===== config.mk =====
export PLATFORM = asap7
export DESIGN_NAME = alu_serial_ctrl
export DESIGN_NICKNAME = d
export VERILOG_FILES = /design/src/rtl/alu_pkg.sv /design/src/rtl/alu_slice.sv /design/src/rtl/alu_serial_ctrl.sv
export SDC_FILE = /design/constraint.sdc
export NUM_CORES = 1
export LEC_CHECK = 0
export BUFFER_PORTS_ARGS = -buffer_cell BUFx2_ASAP7_75t_R
export CORE_ASPECT_RATIO = 0.5
export CORE_UTILIZATION = 45
export CORNER = WC
export DETAILED_ROUTE_END_ITERATION = 10
export GPL_ROUTABILITY_DRIVEN = 1
export GPL_TIMING_DRIVEN = 0
export PLACE_DENSITY = 0.72
export SYNTH_ARGS = -nofsm -noshare
export SYNTH_HDL_FRONTEND = slang
export SYNTH_SLANG_ARGS = --single-unit

===== constraint.sdc =====
# times in ps, capacitances in fF
create_clock -name clk -period 1391 [get_ports clk]
set_input_delay 139.1 -clock clk [delete_from_list [all_inputs] [get_ports clk]]
set_output_delay 139.1 -clock clk [all_outputs]
set_load 1 [all_outputs]

===== src/rtl/alu_pkg.sv =====
// Shared types for the bit-serial ALU: operation encodings, controller states,
// flag bundle and the default operand width.
package alu_pkg;

    localparam int unsigned DEFAULT_WIDTH = 8;

    typedef enum logic [2:0] {
        OP_ADD  = 3'b000,
        OP_SUB  = 3'b001,
        OP_AND  = 3'b010,
        OP_OR   = 3'b011,
        OP_XOR  = 3'b100,
        OP_NOR  = 3'b101,
        OP_RSV6 = 3'b110,
        OP_RSV7 = 3'b111
    } opsel_e;

    typedef enum logic [1:0] {
        ST_IDLE = 2'b00,
        ST_RUN  = 2'b01,
        ST_DONE = 2'b10
    } state_e;

    typedef struct packed {
        logic c;
        logic z;
        logic o;
        logic s;
    } flags_t;

    // ADD and SUB are the only operations that use the carry chain.
    function automatic logic is_arith(opsel_e op);
        return (op == OP_ADD) || (op == OP_SUB);
    endfunction

endpackage


===== src/rtl/alu_slice.sv =====
// One-bit ALU datapath: full adder for ADD/SUB (operand b inverted for SUB)
// and bitwise logic functions; reserved encodings produce zero.
module alu_slice
    import alu_pkg::*;
(
    input  logic   a,
    input  logic   b,
    input  logic   cin,
    input  opsel_e opsel,
    output logic   res,
    output logic   cout
);

    logic b_eff;

    always_comb begin
        res   = 1'b0;
        cout  = 1'b0;
        b_eff = b;
        case (opsel)
            OP_ADD, OP_SUB: begin
                b_eff = (opsel == OP_SUB) ? ~b : b;
                res   = a ^ b_eff ^ cin;
                cout  = (a & b_eff) | (a & cin) | (b_eff & cin);
            end
            OP_AND:  res = a & b;
            OP_OR:   res = a | b;
            OP_XOR:  res = a ^ b;
            OP_NOR:  res = ~(a | b);
            default: res = 1'b0;
        endcase
    end

endmodule


===== src/rtl/alu_serial_ctrl.sv =====
// Bit-serial ALU controller: accepts an operation in IDLE, feeds one operand
// bit per RUN cycle through alu_slice, then holds result and flags in DONE.
module alu_serial_ctrl
    import alu_pkg::*;
#(
    parameter int unsigned WIDTH = DEFAULT_WIDTH
) (
    input  logic             clk,
    input  logic             rst_n,
    input  logic             start,
    input  logic [WIDTH-1:0] op_a,
    input  logic [WIDTH-1:0] op_b,
    input  logic [2:0]       opsel,
    input  logic             mode,
    output logic             ready,
    output logic             valid,
    input  logic             ack,
    output logic [WIDTH-1:0] result,
    output logic             c_flag,
    output logic             z_flag,
    output logic             o_flag,
    output logic             s_flag
);

    localparam int unsigned CNT_W = (WIDTH > 1) ? $clog2(WIDTH) : 1;
    localparam logic [CNT_W-1:0] LAST_BIT = CNT_W'(WIDTH - 1);

    state_e           state_q,  state_d;
    logic [WIDTH-1:0] a_sh_q,   a_sh_d;
    logic [WIDTH-1:0] b_sh_q,   b_sh_d;
    logic [WIDTH-2:0] res_sh_q, res_sh_d;
    logic             carry_q,  carry_d;
    logic [CNT_W-1:0] cnt_q,    cnt_d;
    opsel_e           op_q,     op_d;
    logic             mode_q,   mode_d;
    logic [WIDTH-1:0] result_q, result_d;
    flags_t           flags_q,  flags_d;
    logic             ready_q,  ready_d;
    logic             valid_q,  valid_d;

    logic             slice_res;
    logic             slice_cout;
    logic [WIDTH-1:0] res_full;
    logic             c_final;

    alu_slice u_slice (
        .a     (a_sh_q[0]),
        .b     (b_sh_q[0]),
        .cin   (carry_q),
        .opsel (op_q),
        .res   (slice_res),
        .cout  (slice_cout)
    );

    // State and datapath registers, synchronous active-low reset.
    always_ff @(posedge clk) begin
        if (!rst_n) begin
            state_q  <= ST_IDLE;
            a_sh_q   <= '0;
            b_sh_q   <= '0;
            res_sh_q <= '0;
            carry_q  <= 1'b0;
            cnt_q    <= '0;
            op_q     <= OP_ADD;
            mode_q   <= 1'b0;
            result_q <= '0;
            flags_q  <= '0;
            ready_q  <= 1'b1;
            valid_q  <= 1'b0;
        end else begin
            state_q  <= state_d;
            a_sh_q   <= a_sh_d;
            b_sh_q   <= b_sh_d;
            res_sh_q <= res_sh_d;
            carry_q  <= carry_d;
            cnt_q    <= cnt_d;
            op_q     <= op_d;
            mode_q   <= mode_d;
            result_q <= result_d;
            flags_q  <= flags_d;
            ready_q  <= ready_d;
            valid_q  <= valid_d;
        end
    end

    // Next-state, shift and flag logic.
    always_comb begin
        state_d  = state_q;
        a_sh_d   = a_sh_q;
        b_sh_d   = b_sh_q;
        res_sh_d = res_sh_q;
        carry_d  = carry_q;
        cnt_d    = cnt_q;
        op_d     = op_q;
        mode_d   = mode_q;
        result_d = result_q;
        flags_d  = flags_q;
        res_full = {slice_res, res_sh_q};
        c_final  = 1'b0;

        case (state_q)
            ST_IDLE: begin
                if (start) begin
                    state_d  = ST_RUN;
                    a_sh_d   = op_a;
                    b_sh_d   = op_b;
                    op_d     = opsel_e'(opsel);
                    mode_d   = mode;
                    carry_d  = (opsel_e'(opsel) == OP_SUB);
                    cnt_d    = '0;
                    res_sh_d = '0;
                end
            end
            ST_RUN: begin
                a_sh_d   = a_sh_q >> 1;
                b_sh_d   = b_sh_q >> 1;
                res_sh_d = res_full[WIDTH-1:1];
                carry_d  = slice_cout;
                cnt_d    = cnt_q + CNT_W'(1);
                if (cnt_q == LAST_BIT) begin
                    // MSB slice: carry_q is the carry into the MSB.
                    if (op_q == OP_ADD) begin
                        c_final = slice_cout;
                    end else if (op_q == OP_SUB) begin
                        c_final = ~slice_cout;
                    end
                    state_d   = ST_DONE;
                    result_d  = res_full;
                    flags_d.c = c_final;
                    flags_d.z = (res_full == '0);
                    flags_d.s = slice_res;
                    flags_d.o = is_arith(op_q)
                              ? (mode_q ? (carry_q ^ slice_cout) : c_final)
                              : 1'b0;
                    cnt_d     = '0;
                    carry_d   = 1'b0;
                end
            end
            ST_DONE: begin
                if (ack) begin
                    state_d = ST_IDLE;
                end
            end
            default: state_d = ST_IDLE;
        endcase

        ready_d = (state_d == ST_IDLE);
        valid_d = (state_d == ST_DONE);
    end

    assign ready  = ready_q;
    assign valid  = valid_q;
    assign result = result_q;
    assign c_flag = flags_q.c;
    assign z_flag = flags_q.z;
    assign o_flag = flags_q.o;
    assign s_flag = flags_q.s;

endmodule


===== asap7_excerpts/config.mk =====
# From asap7/config.mk (excerpt)
# The design's config.mk overrides what is set with ?=.
export DONT_USE_CELLS          = *x1p*_ASAP7* *xp*_ASAP7*
export DONT_USE_CELLS          += SDF* ICG*
export IO_PLACER_H             ?= M4
export IO_PLACER_V             ?= M5
export PLACE_DENSITY ?= 0.60
export MIN_ROUTING_LAYER       ?= M2
export MIN_CLK_ROUTING_LAYER   ?= M4
export MAX_ROUTING_LAYER       ?= M7

===== asap7_excerpts/tech.lef =====
# From asap7/lef/asap7_tech_1x_201209.lef (excerpt)
LAYER M2
  TYPE ROUTING ;
  DIRECTION HORIZONTAL ;
  WIDTH 0.018 ;
  PITCH 0.045 0.036 ;
END M2
LAYER M3
  TYPE ROUTING ;
  DIRECTION VERTICAL ;
  PITCH 0.036 ;
  WIDTH 0.018 ;
END M3
LAYER M4
  TYPE ROUTING ;
  DIRECTION HORIZONTAL ;
  PITCH 0.048 ;
  WIDTH 0.024 ;
END M4
LAYER M5
  TYPE ROUTING ;
  DIRECTION VERTICAL ;
  PITCH 0.048 ;
  WIDTH 0.024 ;
END M5
LAYER M6
  TYPE ROUTING ;
  DIRECTION HORIZONTAL ;
  PITCH 0.064 ;
  WIDTH 0.032 ;
END M6
LAYER M7
  TYPE ROUTING ;
  DIRECTION VERTICAL ;
  PITCH 0.064 ;
  WIDTH 0.032 ;
  TYPE ROUTING ;
  DIRECTION VERTICAL ;
END M7
# From asap7/lef/asap7sc7p5t_28_R_1x_220121a.lef (excerpt)
SITE asap7sc7p5t
  CLASS CORE ;
  SIZE 0.054 BY 0.270 ;
END asap7sc7p5t

===== asap7_excerpts/setRC.tcl =====
# From asap7/setRC.tcl (excerpt)
# Resistance in kohm and capacitance in fF, per um of wire. Final timing uses extracted values instead.
set_layer_rc -layer M2 -resistance 4.62311E-02 -capacitance 1.84542E-01
set_layer_rc -layer M3 -resistance 3.63251E-02 -capacitance 1.53955E-01
set_layer_rc -layer M4 -resistance 2.03083E-02 -capacitance 1.89434E-01
set_layer_rc -layer M5 -resistance 1.93005E-02 -capacitance 1.71593E-01
set_layer_rc -layer M6 -resistance 1.18619E-02 -capacitance 1.76146E-01
set_layer_rc -layer M7 -resistance 1.25311E-02 -capacitance 1.47030E-01
set_wire_rc -signal -resistance 3.23151E-02 -capacitance 1.73323E-01
set_wire_rc -clock -resistance 5.13971E-02 -capacitance 1.44549E-01

===== asap7_excerpts/cells.lib =====
/* Parts of the Liberty data used for synthesis and timing (excerpt, values as in the source). It
   holds, for a selection of cell families, the type with the most instances after synthesis of run
   1. It also covers part of the worst setup path after synthesis of run 1. Some of that path's arcs
   have their delay table, with only the index points near the path's slews and loads. Of an arc's
   conditions, only those that set its delay on the path are kept. Units and nominal conditions, the
   same in each file, are given once. Everything else is left out. */
/* asap7/lib/NLDM/asap7sc7p5t_INVBUF_RVT_SS_nldm_220122.lib.gz */
library (asap7sc7p5t_INVBUF_RVT_SS_nldm_211120) {
  delay_model : table_lookup;
  capacitive_load_unit (1,ff);
  leakage_power_unit : "1pW";
  time_unit : "1ps";
  voltage_unit : "1V";
  input_threshold_pct_fall : 50;
  input_threshold_pct_rise : 50;
  nom_temperature : 100;
  nom_voltage : 0.63;
  output_threshold_pct_fall : 50;
  output_threshold_pct_rise : 50;
  slew_lower_threshold_pct_fall : 10;
  slew_lower_threshold_pct_rise : 10;
  slew_upper_threshold_pct_fall : 90;
  slew_upper_threshold_pct_rise : 90;
  operating_conditions (PVT_0P63V_100C) {
    process : 1;
    temperature : 100;
    voltage : 0.63;
  }
  lu_table_template (delay_template_7x7_x1) {
    variable_1 : input_net_transition;
    variable_2 : total_output_net_capacitance;
  }
  cell (BUFx6f_ASAP7_75t_R) {
    area : 0.1458;
    pin (Y) {
      direction : output;
      function : "A";
      max_capacitance : 184.32;
      timing () {
        related_pin : "A";
        timing_sense : positive_unate;
        timing_type : combinational;
        cell_fall (delay_template_7x7_x1) {
          index_1 ("20, 40");
          index_2 ("2.88, 5.76");
          values ( \
            "28.8082, 32.1925", \
            "35.6888, 39.0962" \
          );
        }
      }
    }
    pin (A) {
      direction : input;
      capacitance : 1.11924;
      rise_capacitance : 1.11924;
      fall_capacitance : 1.11802;
    }
  }
  cell (INVx1_ASAP7_75t_R) {
    area : 0.04374;
    leakage_power () {
      value : 707.158;
    }
    pin (Y) {
      direction : output;
      function : "!A";
      max_capacitance : 46.08;
      timing () {
        related_pin : "A";
        timing_sense : negative_unate;
        timing_type : combinational;
        cell_rise (delay_template_7x7_x1) {
          index_1 ("40, 80, 160");
          index_2 ("0.72, 1.44, 2.88");
          values ( \
            "20.1677, 26.8262, 36.9058", \
            "26.7299, 36.0015, 49.924", \
            "35.0102, 47.861, 67.3146" \
          );
        }
      }
    }
    pin (A) {
      direction : input;
      capacitance : 0.578766;
      rise_capacitance : 0.578766;
      fall_capacitance : 0.578112;
    }
  }
}
/* asap7/lib/NLDM/asap7sc7p5t_OA_RVT_SS_nldm_211120.lib.gz */
library (asap7sc7p5t_OA_RVT_SS_nldm_211120) {
  lu_table_template (delay_template_7x7_x1) {
    variable_1 : input_net_transition;
    variable_2 : total_output_net_capacitance;
  }
  cell (OA211x2_ASAP7_75t_R) {
    area : 0.11664;
    leakage_power () {
      value : 2244.72;
    }
    pin (Y) {
      direction : output;
      function : "(A1 * B * C) + (A2 * B * C)";
      max_capacitance : 92.16;
      timing () {
        related_pin : "B";
        timing_sense : positive_unate;
        timing_type : combinational;
        when : "(A1 * A2 * C)";
        cell_fall (delay_template_7x7_x1) {
          index_1 ("10, 20");
          index_2 ("1.44, 2.88, 5.76");
          values ( \
            "54.3689, 60.5942, 70.3764", \
            "57.5715, 63.7942, 73.5612" \
          );
        }
      }
    }
    pin (A1) {
      direction : input;
      capacitance : 0.452518;
      rise_capacitance : 0.450054;
      fall_capacitance : 0.452518;
    }
    pin (A2) {
      direction : input;
      capacitance : 0.481403;
      rise_capacitance : 0.481403;
      fall_capacitance : 0.480953;
    }
    pin (B) {
      direction : input;
      capacitance : 0.364942;
      rise_capacitance : 0.364942;
      fall_capacitance : 0.359935;
    }
    pin (C) {
      direction : input;
      capacitance : 0.375156;
      rise_capacitance : 0.375156;
      fall_capacitance : 0.368269;
    }
  }
}
/* asap7/lib/NLDM/asap7sc7p5t_SEQ_RVT_SS_nldm_220123.lib */
library (asap7sc7p5t_SEQ_RVT_SS_nldm_220123) {
  lu_table_template (delay_template_7x7) {
    variable_1 : input_net_transition;
    variable_2 : total_output_net_capacitance;
  }
  cell (DFFHQNx1_ASAP7_75t_R) {
    area : 0.2916;
    leakage_power () {
      value : 3148.24;
    }
    pin (QN) {
      direction : output;
      function : "IQN";
      max_capacitance : 46.08;
      timing () {
        related_pin : "CLK";
        timing_sense : non_unate;
        timing_type : rising_edge;
        cell_fall (delay_template_7x7) {
          index_1 ("5, 10");
          index_2 ("2.88, 5.76");
          values ( \
            "90.3294, 109.369", \
            "92.1511, 111.196" \
          );
        }
      }
    }
    pin (CLK) {
      direction : input;
      capacitance : 0.446638;
      rise_capacitance : 0.446567;
      fall_capacitance : 0.446638;
    }
    pin (D) {
      direction : input;
      capacitance : 0.524726;
      rise_capacitance : 0.524726;
      fall_capacitance : 0.518657;
    }
    ff (IQN,IQNN) {
      clocked_on : "CLK";
      next_state : "!D";
    }
  }
}
/* asap7/lib/NLDM/asap7sc7p5t_SIMPLE_RVT_SS_nldm_211120.lib.gz */
library (asap7sc7p5t_SIMPLE_RVT_SS_nldm_211120) {
  lu_table_template (delay_template_7x7_x1) {
    variable_1 : input_net_transition;
    variable_2 : total_output_net_capacitance;
  }
  cell (AND2x2_ASAP7_75t_R) {
    area : 0.08748;
    pin (Y) {
      direction : output;
      function : "(A * B)";
      max_capacitance : 92.16;
      timing () {
        related_pin : "B";
        timing_sense : positive_unate;
        timing_type : combinational;
        cell_fall (delay_template_7x7_x1) {
          index_1 ("40, 80, 160");
          index_2 ("1.44, 2.88, 5.76");
          values ( \
            "40.9098, 45.5245, 53.4123", \
            "52.0512, 57.0897, 65.2995", \
            "67.3305, 72.7524, 81.4372" \
          );
        }
      }
    }
    pin (A) {
      direction : input;
      capacitance : 0.447496;
      rise_capacitance : 0.447496;
      fall_capacitance : 0.437154;
    }
    pin (B) {
      direction : input;
      capacitance : 0.490388;
      rise_capacitance : 0.489888;
      fall_capacitance : 0.490388;
    }
  }
  cell (NAND2x1_ASAP7_75t_R) {
    area : 0.08748;
    leakage_power () {
      value : 1019.9;
    }
    pin (Y) {
      direction : output;
      function : "(!A) + (!B)";
      max_capacitance : 46.08;
    }
    pin (A) {
      direction : input;
      capacitance : 0.924899;
      rise_capacitance : 0.924899;
      fall_capacitance : 0.89242;
    }
    pin (B) {
      direction : input;
      capacitance : 0.924444;
      rise_capacitance : 0.924352;
      fall_capacitance : 0.924444;
    }
  }
  cell (XNOR2x2_ASAP7_75t_R) {
    area : 0.16038;
    pin (Y) {
      direction : output;
      function : "(A * B) + (!A * !B)";
      max_capacitance : 92.16;
      timing () {
        related_pin : "B";
        timing_sense : negative_unate;
        timing_type : combinational;
        when : "!A";
        cell_fall (delay_template_7x7_x1) {
          index_1 ("10, 20, 40, 80");
          index_2 ("1.44, 2.88");
          values ( \
            "52.9318, 58.5412", \
            "55.9515, 61.5495", \
            "61.3654, 66.9726", \
            "69.093, 74.6678" \
          );
        }
      }
    }
    pin (A) {
      direction : input;
      capacitance : 0.902191;
      rise_capacitance : 0.901377;
      fall_capacitance : 0.902191;
    }
    pin (B) {
      direction : input;
      capacitance : 0.858791;
      rise_capacitance : 0.858791;
      fall_capacitance : 0.773648;
    }
  }
}

Use of the excerpt's cells after synthesis of run 1
Cells by type: DFFHQNx1 (count 45, area 13.122 µm²); OA211x2 (count 29, area 3.383 µm²); INVx1 (count 25, area 1.094 µm²); NAND2x1 (count 24, area 2.100 µm²); AND2x2 (count 15, area 1.312 µm²); XNOR2x2 (count 3, area 0.481 µm²); BUFx6f (count 1, area 0.146 µm²); types not in the excerpt (21) (count 98, area 10.585 µm²); total (count 240, area 32.222 µm²).

Worst setup path after synthesis of run 1, arc by arc
No wires, ideal clock.

Kind: register to register. Clock arrival at the launching flip-flop: 0.0 ps.

Arcs: DFFHQNx1 (timing arc CLK -> QN, transitions rise -> fall, input slew 0.0 ps, load capacitance 3.88 fF, arc delay 95.1 ps); INVx1 (timing arc A -> Y, transitions fall -> rise, input slew 64.2 ps, load capacitance 0.96 fF, arc delay 26.9 ps); AND3x1 (timing arc B -> Y, transitions rise -> rise, input slew 32.2 ps, load capacitance 0.86 fF, arc delay 41.4 ps); XNOR2x2 (timing arc B -> Y, transitions rise -> fall, input slew 23.3 ps, load capacitance 1.84 fF, arc delay 58.4 ps); FAx1 (timing arc B -> CON, transitions fall -> rise, input slew 20.9 ps, load capacitance 2.19 fF, arc delay 55.0 ps); FAx1 (timing arc CON -> SN, transitions rise -> fall, input slew 99.5 ps, load capacitance 0.49 fF, arc delay 31.6 ps); AND2x2 (timing arc B -> Y, transitions fall -> fall, input slew 43.0 ps, load capacitance 0.51 fF, arc delay 38.8 ps); OA21x2 (timing arc A1 -> Y, transitions fall -> fall, input slew 12.5 ps, load capacitance 1.53 fF, arc delay 38.5 ps); OR3x1 (timing arc B -> Y, transitions fall -> fall, input slew 18.3 ps, load capacitance 0.36 fF, arc delay 42.5 ps); OA211x2 (timing arc B -> Y, transitions fall -> fall, input slew 15.6 ps, load capacitance 1.12 fF, arc delay 54.8 ps); BUFx6f (timing arc A -> Y, transitions fall -> fall, input slew 22.9 ps, load capacitance 0.52 fF, arc delay 27.0 ps).

Arrival time: 509.9 ps. Data required time: 1383.1 ps. Slack: 873.2 ps.

==> metrics.txt, run 1 <==
largest net degree at the start of global routing=15; Seq/Total Area, Yosys=0.407; fin crit period=549 ps; Initial Util=0.476; share of layout cells above drive strength 1=0.486; CTS Root Cell=BUFx4; post-DP HPWL=421 um; final setup TNS=0 ps; routed len/inst=1.66 um; iteration count of the initial detailed-routing pass=2; critical path data required time=1477 ps; Leakage=472 nW; gr ovfl total=0; setup slack, reg-to-reg=842 ps; Worst path max stage delay=112 ps; Layout Cells excl Fill=326; crit share post-route=0.395; first-pass GRT wire length=898 um; Core ar.=67.7 um2; initial DRC count=56; Total Power=0.0717 mW; CTS H-tree lvls=2; Place WS=840 ps; vias per cell=6.63; nets=308; RSZ-0062 raised after global routing=no; relative slew slack=0.603; cts bufs inserted=5; Bufs on Longest Clock Path=2; post-synth top area cell=DFFHQNx1; CTS clk-pin slew, worst paths=39 ps; Synth Instances=240; synthesized cell area=32.2 um2; arrival time worst endpoint=635 ps; cell count after placement=318; CP cell instances=INVx1, AND3x1, XNOR2x2, FAx1, AND2x2, OA21x2, OR3x1, OA211x2, BUFx6f; Area contributors post-synth=DFFHQNx1 (41%), OA211x2 (10%), AOI211x1 (8.1%); sequential fraction of design power=0.466; footprint of the multi-input gates=15.7 um2; number of global-route vias before repair=2078; switching share of total power=0.229; Hold Path Class=reg2reg; Setup Fix Bufs, Post-CTS=0; Die W=14.0 um; Fin Hold WS=84.1 ps; Final Setup Violations=0; Final WS setup=842 ps; crit start category=flop; Mapped Nets=265; Placer Congestion=0.507; Total Wirelength=540 um; max cap viols=0; Util after Layout=0.555; design area=37.5 um2; PD cells=1910 nW/um2; Crit Path Class=reg2reg; P_int=0.0548 mW; post-detailed-route count of antenna-violating nets=0; DR vias=2162; Netlist cell types=28; Die Span Y=7.98 um; Critical Path Sink Type=flop; DR DRC count=0; Max Fclk=1.82 GHz; share of the synthesized area in the top cell type=0.407; CP Max Fanout=6; area of placed instances=36.1 um2; Clk pwr share=0.374; Combinational Power Share=0.160; filler instances=377; Total GRT Usage=0.0615; # diodes=0; yosys warns=1; CP max stage cell=DFFHQNx1; Setup Skew=5.48 ps; worst skew pair latency=82 ps; cell row count=21; area occupied by registers=13.1 um2; final hold viol count=0; clock sink count=45; commonest non-fill, non-tap cells in the layout=BUFx2 (60), DFFHQNx1 (45), OA211x2 (29); Worst Max-Slew Pin Slew=127 ps; synthesis-stage register bit count=45; status=completed; CTS tree=done; Slew Viols, Final=0; post-CTS resize count=0; Area Growth Syn to Fin=16.5%; most common cell after layout, fill and taps aside=BUFx2; Die ar.=111 um2; Max IR drop VDD=759 uV; I/O Pins=38; IO Port Bufs=36; hold_buf cts=0; Avg Cell Area, Syn=0.134 um2; Switching Power=0.0164 mW
registers in the layout, summed over array words and instances (netlist names):
register and count:
a_sh_q 8, b_sh_q 8, result 8, res_sh_q 7, cnt_q 3, op_q 3, state_q 2, c_flag 1
carry_q 1, mode_q 1, o_flag 1, ready 1, z_flag 1
power by group through the flow:
stage | Clock [mW] | Combinational (mW) | Sequential (mW)
2_1_floorplan | 0 | 0.00952 | 0.0344
3_3_place_gp | 0 | 0.0113 | 0.0346
3_5_place_dp | 0 | 0.0114 | 0.0346
4_1_cts | 0.0271 | 0.0115 | 0.0334
5_1_grt | 0.0279 | 0.0120 | 0.0335
6_report | 0.0268 | 0.0114 | 0.0334
routing by layer:
layer	GRT usage	routed length [um]	vias to the layer above
M5	0.0258	28	0
M2	0.141	236	1164
M7	0	0	-
M3	0.111	233	79
M1	-	-	895
M4	0.0257	41	24
M6	0	0	0
synthesized netlist by cell type (all sizes together):
cell type,count
AO22,2
NOR2,4
OR4,1
FA,1
XNOR2,3
AND4,4
NAND2,25
AOI21,3
AND5,1
AND2,15
OR2,3
BUF,28
OA21,8
OA211,29
DFFHQN,45
AO21,8
OAI22,6
INV,27
OR3,7
AND3,4
AOI211,15
XOR2,1
cells by family (layout without fill, tap and decap cells):
logic type                 count (synthesis)  after routing  synth area share
AOI/OAI and AO/OA                         71             71             0.280
xor gates and xnor gates                   4              4            0.0199
adders and majority gates                  1              1           0.00633
buffers and inverters                     55             99             0.105
DFF                                       45             45             0.407
and+or+nand+nor                           64             64             0.182
path summary, 6_finish.rpt:
path	startpoint	endpoint	cells past startpoint
setup / recovery	op_q[0]$_SDFFE_PN0P_	result[7]$_SDFFE_PN0P_	9
hold reg to reg	a_sh_q[1]$_SDFFE_PN0P_	a_sh_q[1]$_SDFFE_PN0P_	1
setup reg to reg	op_q[0]$_SDFFE_PN0P_	result[7]$_SDFFE_PN0P_	9
hold / removal	a_sh_q[1]$_SDFFE_PN0P_	a_sh_q[1]$_SDFFE_PN0P_	1
worst max-delay path, delay by kind of cell (launching register included):
kind,cells,cell delay (ps)
and+or+nand+nor,3,130
DFF,1,112
adders and majority gates,1,98
AOI/OAI and AO/OA,2,95
xor gates and xnor gates,1,59
buffers and inverters,2,58
area by class of cell:
class,count,area share
multi-input combinational,140,0.419
sequential,45,0.350
timing repair buffer,36,0.0699
buffer,28,0.0579
clock buffer,8,0.0389
tap,42,0.0326
inverter,27,0.0322
No activity file was read; power rests on OpenSTA's default activity.
==> inputs of run 2 (changes only) <==
Settings changed: PLACE_DENSITY 0.72 to 0.74.
Clock period 1391 ps to 480 ps, I/O delays scaled along.
==> run 2 against run 1 <==
  * Combinational power rose to 3.0 times the previous value
  * Critical path depth is 1 lower
  * Final cell count rose by 1.2%
  * Register-to-register slack got worse by 830 ps
  * Clock power grew 87%
  * First-iteration DRC count rose by 29%
  * Global-route usage increased by 0.28 points
  * Clock skew grew 0.30 ps
  * Design area fell by 1.0%
  * Die area stayed put
  * Count of clock-buffer cells in the layout fell by 3
  * Hold slack lost 71 ps
  * Largest cell class unchanged
==> metrics.txt, run 2 (synthesis gave the netlist of run 1 again) <==
Placer Congestion=0.522 (+3.0%); # diodes=0 (unchanged); commonest non-fill, non-tap cells in the layout=BUFx2 (63), DFFHQNx1 (45), OA211x2 (29); post-DP HPWL=423 um (+0.45%); Area Growth Syn to Fin=15.2%; Die ar.=111 um2 (unchanged); fin crit period=472 ps (-76.8 ps); design area=37.1 um2 (-1.0%); area of placed instances=36.1 um2 (unchanged); routed len/inst=1.68 um (+1.5%); Initial Util=0.476 (unchanged); DR vias=2170 (+0.37%); Hold Path Class=in2reg; Max IR drop VDD=1770 uV (+130%); vias per cell=6.58 (-0.85%); Slew Viols, Final=0 (unchanged); Total Wirelength=555 um (+2.8%); most common cell after layout, fill and taps aside=BUFx2; cell row count=21 (unchanged); CTS clk-pin slew, worst paths=41 ps (+3 ps); Final Setup Violations=0 (unchanged); status=completed; Leakage=457 nW (-3.2%); worst skew pair latency=84 ps (+2 ps); share of layout cells above drive strength 1=0.493 (+0.00714); Max Fclk=2.12 GHz (+16%); first-pass GRT wire length=943 um (+5.0%); post-detailed-route count of antenna-violating nets=0 (unchanged); crit share post-route=0.984 (+0.589); Bufs on Longest Clock Path=2 (unchanged); clock sink count=45 (unchanged); Fin Hold WS=12.7 ps (-71.5 ps); iteration count of the initial detailed-routing pass=3 (+1); Die W=14.0 um (unchanged); filler instances=352 (-6.6%); PD cells=4850 nW/um2 (+150%); relative slew slack=0.617 (+0.0144); RSZ-0062 raised after global routing=yes; number of global-route vias before repair=2123 (+2.2%); CP Max Fanout=3 (-3); DR DRC count=0 (unchanged); CTS Root Cell=BUFx4; max cap viols=0 (unchanged); CTS H-tree lvls=2 (unchanged); nets=312 (+1.3%); M4 routed WL=42 um (+2.4%); arrival time worst endpoint=538 ps (-96 ps); cts bufs inserted=5 (unchanged); Worst Max-Slew Pin Slew=122 ps (-4.62 ps); Setup Skew=5.78 ps (+0.301 ps); area occupied by registers=13.1 um2 (unchanged); Total GRT Usage=0.0643 (+0.00280); largest net degree at the start of global routing=17 (+2); CTS tree=done; initial DRC count=72 (+29%); post-CTS resize count=0 (unchanged); Critical Path Sink Type=flop; footprint of the multi-input gates=15.7 um2 (unchanged); Die Span Y=7.98 um (unchanged); Core ar.=67.7 um2 (unchanged); Crit Path Class=reg2reg; gr ovfl total=0 (unchanged); Routed M2 length=245 um (+3.8%); IO Port Bufs=36 (unchanged); M3 wire length=243 um (+4.3%); crit start category=flop; final hold viol count=0 (unchanged); critical path data required time=546 ps (-931 ps); I/O Pins=38 (unchanged)
-- run 2: worst max-delay path: stages, from the launching register on --
cell and delay, ps:
DFFHQNx1 91, INVx1 23, AND3x1 41, XNOR2x2 59, FAx1 73, AND2x2 42, OA21x2 39, OR4x2 68
AOI21x1 18
-- run 2: stage by stage --
step / power (mW) / utilization / instances / setup TNS [ps] / setup slack [ps]
2_1_floorplan: 0.126 / - / 240 / -52.7 / -34.9
3_3_place_gp: 0.132 / 0.533 / 318 / -97.6 / -57.0
3_5_place_dp: 0.133 / 0.533 / 318 / -132 / -65.9
4_1_cts: 0.181 / 0.549 / 330 / 0 / 8.70
5_1_grt: 0.185 / 0.549 / 330 / -6.42 / -6.42
6_report: 0.180 / 0.549 / 330 / 0 / 7.90
-- run 2: worst paths after layout --
kind / slack [ps] / start / endpoint / cells past startpoint
hold / removal: 13 / rst_n / b_sh_q[7]$_SDFFE_PN0P_ / 2
setup reg to reg: 8 / op_q[0]$_SDFFE_PN0P_ / z_flag$_SDFFE_PN0P_ / 8
setup / recovery: 8 / op_q[0]$_SDFFE_PN0P_ / z_flag$_SDFFE_PN0P_ / 8
hold reg to reg: 84 / b_sh_q[2]$_SDFFE_PN0P_ / b_sh_q[2]$_SDFFE_PN0P_ / 1
-- run 2: timing repair --
| action | 4_1_cts | 5_1_grt |
|---|---|---|
| setup buffers | 4 | 0 |
| hold endpoints to repair | 1 | 0 |
| hold buffers | 1 | 0 |
| endpoints found under the setup margin | 4 | 1 |
| pin swaps | 5 | 0 |
-- run 2: report_power, final --
part | switching [mW] | leakage (nW) | internal [mW]
registers | 0.00346 | 121 | 0.0923
logic | 0.0158 | 322 | 0.0180
clock network | 0.0317 | 13.9 | 0.0183
total | 0.0510 | 457 | 0.129
-- run 2: layer usage --
metal,global-route usage,share of wire
M2,0.149,0.44
M3,0.117,0.44
M4,0.0239,0.076
M5,0.0258,0.045
M6,0,0
M7,0,0
-- run 2: final cells by class --
cell class | count | area share
clock inverter | 3 | 0.00864
multi-input combinational | 140 | 0.423
timing repair buffer | 41 | 0.0809
buffer | 27 | 0.0546
tap | 42 | 0.0330
clock buffer | 5 | 0.0137
sequential | 45 | 0.353
inverter | 27 | 0.0326
==> inputs of run 3 (changes only) <==
Settings changed: CORE_MARGIN from default to 1.2, GPL_ROUTABILITY_DRIVEN 1 to default, PLACE_DENSITY 0.74 to 0.69.
==> run 3 against run 2 <==
  * Sequential power is essentially flat
  * Power grew 2.9%
  * Critical path depth is the same
  * Routed wire length grew 1.1%
  * Hold slack lost 8.5 ps
  * Combinational power is essentially flat
  * Non-clock buffer count is the same
==> metrics.txt, run 3 (synthesis gave the netlist of run 1 again) <==
initial DRC count=61 (-15%); Max IR drop VDD=1670 uV (-5.6%); IO Port Bufs=36 (unchanged); Die W=14.4 um (+2.9%); Max Fclk=2.12 GHz (-0.14%); critical path data required time=540 ps (-6 ps); RSZ-0062 raised after global routing=yes; cell row count=21 (unchanged); Worst Max-Slew Pin Slew=124 ps (+1.08 ps); crit share post-route=0.985 (+0.00138); routed len/inst=1.70 um (+1.1%); fin crit period=473 ps (+0.662 ps); most common cell after layout, fill and taps aside=BUFx2; Layout Cells excl Fill=330 (unchanged); clock sink count=45 (unchanged); Leakage=460 nW (+0.58%); Total GRT Usage=0.0586 (-0.00563); arrival time worst endpoint=533 ps (-5 ps); CP cell instances=INVx1, AND3x1, XNOR2x2, FAx1, AND2x2, OA21x2, OR4x2, AOI21x1; relative slew slack=0.614 (-0.00337); crit start category=flop; Initial Util=0.478 (+0.00216); CTS Root Cell=BUFx4; Total Power=0.185 mW (+2.9%); # diodes=0 (unchanged); gr ovfl total=0 (unchanged); Setup Skew=5.54 ps (-0.242 ps); Crit Path Class=reg2reg; I/O Pins=38 (unchanged); Placer Congestion=0.529 (+1.3%); CTS H-tree lvls=2 (unchanged); final hold viol count=0 (unchanged); Critical Path Sink Type=flop; Die ar.=120 um2 (+8.0%); PD cells=4970 nW/um2 (+2.5%); Worst path max stage delay=89 ps (about the same); vias per cell=6.63 (+0.78%); CP max stage cell=DFFHQNx1; post-CTS resize count=0 (unchanged); nets=312 (unchanged); largest net degree at the start of global routing=14 (-3); setup slack, reg-to-reg=7 ps (about the same); CTS clk-pin slew, worst paths=39 ps (-2 ps); CP Max Fanout=3 (unchanged); DR DRC count=0 (unchanged); post-DP HPWL=424 um (+0.38%); Total Wirelength=561 um (+1.1%); Final Setup Violations=0 (unchanged); Bufs on Longest Clock Path=2 (unchanged); Hold Path Class=in2reg; CTS tree=done; post-detailed-route count of antenna-violating nets=0 (unchanged); status=completed; cell count after placement=318 (unchanged); DR vias=2187 (+0.78%); commonest non-fill, non-tap cells in the layout=BUFx2 (63), DFFHQNx1 (45), OA211x2 (29); first-pass GRT wire length=901 um (-4.5%); iteration count of the initial detailed-routing pass=4 (+1); cts bufs inserted=5 (unchanged); number of global-route vias before repair=2066 (-2.7%); share of layout cells above drive strength 1=0.493 (unchanged); Die Span Y=8.38 um (+5.0%); Slew Viols, Final=0 (unchanged); Core ar.=67.4 um2 (-0.45%); worst skew pair latency=82 ps (-3 ps); max cap viols=0 (unchanged); Area Growth Syn to Fin=15.6%; Util after Layout=0.553 (+0.00423)
==> run 3: cell count changes in the layout (fill, tap and decap cells not counted), sizes merged <==
cell / before / now
INV: 30 / 27
BUF: 73 / 76
==> run 3: power breakdown <==
| part | total [mW] | internal, mW | switching, mW |
|---|---|---|---|
| combinational | 0.0345 | 0.0184 | 0.0158 |
| sequential | 0.0960 | 0.0925 | 0.00346 |
| clock | 0.0547 | 0.0275 | 0.0272 |
| total | 0.185 | 0.138 | 0.0465 |
==> run 3: worst paths after layout <==
kind	start	endpoint	cells after the start
worst min-delay path	ack	state_q[1]$_SDFF_PN0_	3
worst min register to register	a_sh_q[1]$_SDFFE_PN0P_	a_sh_q[1]$_SDFFE_PN0P_	1
worst max-delay path	op_q[0]$_SDFFE_PN0P_	z_flag$_SDFFE_PN0P_	8
worst max register to register	op_q[0]$_SDFFE_PN0P_	z_flag$_SDFFE_PN0P_	8
==> run 3: final cells by class <==
type                            instances  area, um2
Timing Repair Buffer                   41       3.00
Clock buffer                            8      0.948
Inverter                               27       1.21
Tap cell                               42       1.22
Sequential cell                        45       13.1
Multi-Input combinational cell        140       15.7
Buffer                                 27       2.03
Fill cell                             348       30.1
==> run 3: routing by layer <==
layer | vias to the layer above | GRT usage | wire, um
M3 | 93 | 0.105 | 237
M1 | 903 | - | -
M6 | 0 | 0 | 0
M7 | - | 0 | 0
M4 | 28 | 0.0219 | 39
M2 | 1163 | 0.135 | 254
M5 | 0 | 0.0269 | 29
==> run 3: stage by stage <==
| stage | area, um2 | hold slack (ps) | setup TNS, ps | setup slack [ps] |
|---|---|---|---|---|
| floorplan | 32.2 | 69.2 | -52.7 | -34.9 |
| global placement | 36.1 | 83.4 | -105 | -58.9 |
| detailed placement | 36.1 | 83.8 | -131 | -66.7 |
| CTS | 37.2 | 2.39 | 0 | 6.76 |
| global route | 37.3 | 2.21 | -12.1 | -9.81 |
| finish | 37.3 | 4.15 | 0 | 7.24 |
==> run 3: worst max-delay path: cells and delay by family, from the launching register on <==
kind	cells	cell delay (ps)
fa+ha+maj	1	71
xor+xnor	1	59
simple gates	3	151
compound gates	2	58
buf+inv	1	24
flops	1	89
==> run 3: timing repair <==
action,in CTS,in global routing
pin swaps,5,5
setup endpoints to repair,4,2
setup buffers,4,1
hold buffers,0,0
